**src/rtl/load_store_unit.sv**
```systemverilog
// ============================================================================
// load_store_unit : RV32I byte/half/word load-store sequencer for a sync word RAM
// Optional LSU_MISALIGN_TRAP_EN makes misaligned H/HU/W accesses illegal.
// Revision: 1.0 - initial release
// ============================================================================
`default_nettype none

module load_store_unit #(
  parameter int AW = 5
) (
  input  logic        clock,
  input  logic        nReset,
  input  logic        req,
  input  logic        we,
  input  logic [2:0]  funct3,
  input  logic [31:0] addr,
  input  logic [31:0] wdata,
  output logic        busy,
  output logic        done,
  output logic [31:0] rdata,
  output logic        err,
  output logic        ramR,
  output logic        ramW,
  output logic [31:0] ramAddr,
  output logic [31:0] ramDataW,
  input  logic [31:0] ramDataR
);

  typedef enum logic [2:0] {
    IDLE = 3'd0,
    RD   = 3'd1,
    MRG  = 3'd2,
    WR   = 3'd3,
    CAP  = 3'd4,
    ERR  = 3'd5
  } state_t;

  state_t      r_state;
  state_t      w_state_nxt;
  logic        r_we;
  logic [2:0]  r_funct3;
  logic [1:0]  r_off;
  logic [15:0] r_wdata;
  logic        w_accept;
  logic        w_illegal;
  logic [7:0]  w_byte;
  logic [15:0] w_half;
  logic [31:0] w_loaded;
  logic [31:0] w_merged;
  logic        w_unused;

  assign w_accept = (r_state == IDLE) && req;
  assign w_unused = ^addr[31:AW+2];

`ifdef LSU_MISALIGN_TRAP_EN
  assign w_illegal = (funct3 == 3'b011) || (funct3[2:1] == 2'b11) ||
                     (we && funct3[2]) ||
                     ((funct3[1:0] == 2'b01) && addr[0]) ||
                     ((funct3 == 3'b010) && (addr[1:0] != 2'b00));
`else
  assign w_illegal = (funct3 == 3'b011) || (funct3[2:1] == 2'b11) ||
                     (we && funct3[2]);
`endif

  always_ff @(posedge clock or negedge nReset) begin
    if (!nReset) r_state <= IDLE;
    else         r_state <= w_state_nxt;
  end

  always_comb begin
    w_state_nxt = r_state;
    busy        = (r_state != IDLE);
    ramR        = (r_state == RD);
    ramW        = (r_state == WR);
    case (r_state)
      IDLE: if (req) begin
        if (w_illegal)                     w_state_nxt = ERR;
        else if (we && funct3 == 3'b010)   w_state_nxt = WR;
        else                               w_state_nxt = RD;
      end
      RD:      w_state_nxt = r_we ? MRG : CAP;
      MRG:     w_state_nxt = WR;
      WR:      w_state_nxt = IDLE;
      CAP:     w_state_nxt = IDLE;
      ERR:     w_state_nxt = IDLE;
      default: w_state_nxt = IDLE;
    endcase
  end

  // Words and halves ignore the low offset bits unless the trap build rejects them.
  always_comb begin
    w_byte   = ramDataR[{r_off, 3'b000} +: 8];
    w_half   = r_off[1] ? ramDataR[31:16] : ramDataR[15:0];
    w_loaded = ramDataR;
    case (r_funct3[1:0])
      2'b00:   w_loaded = {{24{w_byte[7] & ~r_funct3[2]}}, w_byte};
      2'b01:   w_loaded = {{16{w_half[15] & ~r_funct3[2]}}, w_half};
      default: w_loaded = ramDataR;
    endcase
  end

  always_comb begin
    w_merged = ramDataR;
    if (r_funct3[1:0] == 2'b00) w_merged[{r_off, 3'b000} +: 8]   = r_wdata[7:0];
    else                        w_merged[{r_off[1], 4'b0000} +: 16] = r_wdata;
  end

  always_ff @(posedge clock or negedge nReset) begin
    if (!nReset) begin
      done     <= 1'b0;
      err      <= 1'b0;
      rdata    <= 32'd0;
      ramAddr  <= 32'd0;
      ramDataW <= 32'd0;
      r_we     <= 1'b0;
      r_funct3 <= 3'd0;
      r_off    <= 2'd0;
      r_wdata  <= 16'd0;
    end else begin
      done <= (r_state == WR) || (r_state == CAP) || (r_state == ERR);
      err  <= (r_state == ERR);
      if (w_accept) begin
        r_we     <= we;
        r_funct3 <= funct3;
        r_off    <= addr[1:0];
        r_wdata  <= wdata[15:0];
        ramAddr  <= {{(32-AW){1'b0}}, addr[AW+1:2]};
        if (we) ramDataW <= wdata;
      end
      if (r_state == MRG) ramDataW <= w_merged;
      if (r_state == CAP) rdata    <= w_loaded;
    end
  end

endmodule

`default_nettype wire

```
**config.mk**
```make
export PLATFORM = asap7
export DESIGN_NAME = load_store_unit
export DESIGN_NICKNAME = d
export VERILOG_FILES = /design/src/rtl/load_store_unit.sv
export SDC_FILE = /design/constraint.sdc
export NUM_CORES = 1
export LEC_CHECK = 0
export BUFFER_PORTS_ARGS = -buffer_cell BUFx3_ASAP7_75t_R
export CORE_UTILIZATION = 54
export CORNER = BC
export CTS_CLUSTER_SIZE = 40
export DETAILED_ROUTE_END_ITERATION = 10
export GPL_ROUTABILITY_DRIVEN = 1
export PLACE_DENSITY = 0.91
export RECOVER_POWER = 50
export SLEW_MARGIN = 0
export SYNTH_ARGS = -nofsm -noshare
export SYNTH_HDL_FRONTEND = slang
export SYNTH_SLANG_ARGS = --single-unit
export TNS_END_PERCENT = 10
```
**constraint.sdc**
```tcl
# times in ps, capacitances in fF
create_clock -name clock -period 233 [get_ports clock]
set_clock_uncertainty 15 [all_clocks]
set_input_delay 58.25 -clock clock [delete_from_list [all_inputs] [get_ports clock]]
set_output_delay 58.25 -clock clock [all_outputs]
set_load 1 [all_outputs]
```
==> metrics.cfg <==
[outcome]
status=finished clean

[routing]
wl_um=2461
ant_nets=0
vias=7956
avgRoutedWirePerCell_um=2.296
route.detailed.drc=0
first_pass_iters=4
drt_iter0_markers=387
drt-vias-per-instance=7.422

[yosys]
synthAdderAreaFrac=0
synth-simple-area-share=0.1671
netlist-cell-type-count=31
netlist_top_cells_area=DFFASRHQNx1 (38%), AO21x1 (7.5%), OA21x2 (6.2%), BUFx2 (5.8%), NOR2x1 (5.4%)
synth_comb_area_leader=compound AO/OA/AOI/OAI gates
yosys.area.top_type=DFFASRHQNx1
synth-main-ff-cell=DFFASRHQNx1
synth_area_per_cell_um2=0.1289
ys_seq_area_frac=0.3836
yosysWarnings=1
synth_seq_cells=96
synthesis.area_um2=94.86
syn_inst=736
synth-compound-area-share=0.3338
synth-async-reset-ratio=1.000
netlist.area_leader.share=0.3836
synth_xor_area_frac=0

[global_routing]
grt_max_degree=42
grt_first_pass_wirelength_um=3655
grt_pass1_vias=7015
grt_remaining_overflow=0
grt_use_total=0.1264

[place]
place_worst_setup_slack_ps=22.08
io_buffers=151
placed_area_um2=112.6
hpwl_um=1858
place_congestion=0.6025

[worst_setup_path]
critPathRequiredTime_ps=160
worst_ep_arrival_time_ps=158
crit_path_end_kind=primary output
worstSetupPathType=reg2out
startpoint_type=flip-flop
critPathMaxFanout=7

[clock_network]
clkTransAtPathRegs_ps=22
cts.root.buffer_cell=BUFx4
cts_tree=done
htreeDepth=3
clk_latency_ps=50
cts_sinks=96
cts_made_buffers=9
clock_path_buffers=2

[floorplanning]
die_w_um=15.25
start_util=0.5555
num_rows=48
core_area_um2=170.8
boundaryPins=204
die-area_um2=232.7
die-height_um=15.25

[timing]
period_minus_slack_ps=231.5
slew_violations=0
setup_slack_ps=1.541
worst_pin_slew_ps=130.5
rsz0062_at_grt=true
finalHoldViolCount=0
fin_crit_sh=0.9934
max_freq_mhz=4320
slew_headroom=0.5922
setup_viol=0

[layout]
fillers=895
multi_input_area_um2=47.52
drive_gt1_frac=0.3412
areaGrowthSynthToFinish_pct=21.38
seqCellArea_um2=36.39
n_antenna_cell=0
nNetsFinal=1074
postLayoutCellArea_um2=115.1

[power_and_ir_drop]
power.density_nw_per_um2=40510
p_leak_nw=55.77
ir_drop_mv=10.31

[flow_run]
drv_cap=0

[min_path]
holdCritPathClass=in2reg

-- worst max-delay path: stages, from the launching register on --
cell	delay (ps)
DFFASRHQNx1	52
INVx2	19
AND3x1	22
BUFx3	14
-- cells by family (layout without fill, tap and decap cells) --
kind of cell	count (synthesis)	count (layout)
simple gates	180	180
buf+inv	185	304
flops	96	96
compound gates	273	273
other cells	2	123
-- layout make-up --
type,instances,share of cell area
Inverter,100,0.03850
Clock inverter,4,0.005065
Multi-Input combinational cell,453,0.4127
Timing Repair Buffer,188,0.1426
Tap cell,96,0.02431
Clock buffer,12,0.01406
Tie cell,123,0.04673
Sequential cell,96,0.3161
-- routing by layer --
layer,track usage,part of all wire,routed length (um)
M2,0.2760,0.29,718
M3,0.2543,0.49,1218
M4,0.04552,0.16,399
M5,0.04361,0.050,123
M6,0,0,0
M7,0,0,0
-- per-stage QoR --
| stage | setup TNS [ps] | hold WS, ps | util | total power, mW | cells |
|---|---|---|---|---|---|
| detailed placement | 0 | 23.60 | 0.6595 | 4.230 | 1046 |
| finish | 0 | 1.845 | 0.6743 | 4.664 | 1072 |
| floorplan | 0 | 22.24 | - | 3.594 | 857 |
| CTS | 0 | 0.3376 | 0.6744 | 4.655 | 1066 |
| global route | -4.659 | 0.06465 | 0.6743 | 4.804 | 1072 |
| global placement | 0 | 23.22 | 0.6595 | 4.193 | 1046 |
-- report_power, final --
part / total [mW] / internal, mW / switching, mW
Combinational: 2.91 / 1.46 / 1.45
Sequential: 1.34 / 1.07 / 0.268
Clock: 0.421 / 0.192 / 0.229
Total: 4.66 / 2.72 / 1.94
-- placed cells by master (no fill, tap or decap), types with 30 or more instances in the layout --
master and instances:
BUFx3 151, DFFASRHQNx1 96, AO21x1 81, AO221x1 33, INVx1 96, BUFx2 30, OA21x2 58, AND2x2 32
TIEHIx1 96, AND3x1 38, NOR2x1 59
-- synth_stat cells (all sizes together) (7+ instances only) --
master and number:
AOI22 16, OA211 15, OA21 58, OA31 8, DFFASRHQN 96, AND2 33, AO21 81, BUF 85
OA222 7, INV 100, OR3 18, AO221 33, NOR2 59, NAND2 29, AO32 17, OAI21 26
AO22 9, AND3 38
-- registers in the layout (all words and copies together) (netlist names), 2 cells and up --
name and count:
rdata 32, ramDataW 32, ramAddr 5, r_wdata 16
r_funct3 3, r_off 2, r_state 3
-- what timing repair did --
action	CTS	global route
gates resized for setup	0	2
setup endpoints to repair	3	3
setup buffers	3	1
gates cloned	0	0
pin swaps	0	1
hold buffers	1	5
hold endpoints to repair	4	5
-- worst paths after layout --
check | slack (ps) | cells after the start | end | from
setup / recovery | 2 | 3 | ramW | r_state[1]
hold / removal | 2 | 2 | r_off[1] | addr[1]
setup reg to reg | 10 | 5 | ramDataW[12] | r_state[0]
hold reg to reg | 24 | 1 | rdata[14] | rdata[14]
max in group asynchronous | 96 | 3 | r_we | nReset
min in group asynchronous | 18 | 2 | rdata[12] | nReset
Note: power is estimated with default switching activity, not from simulation.
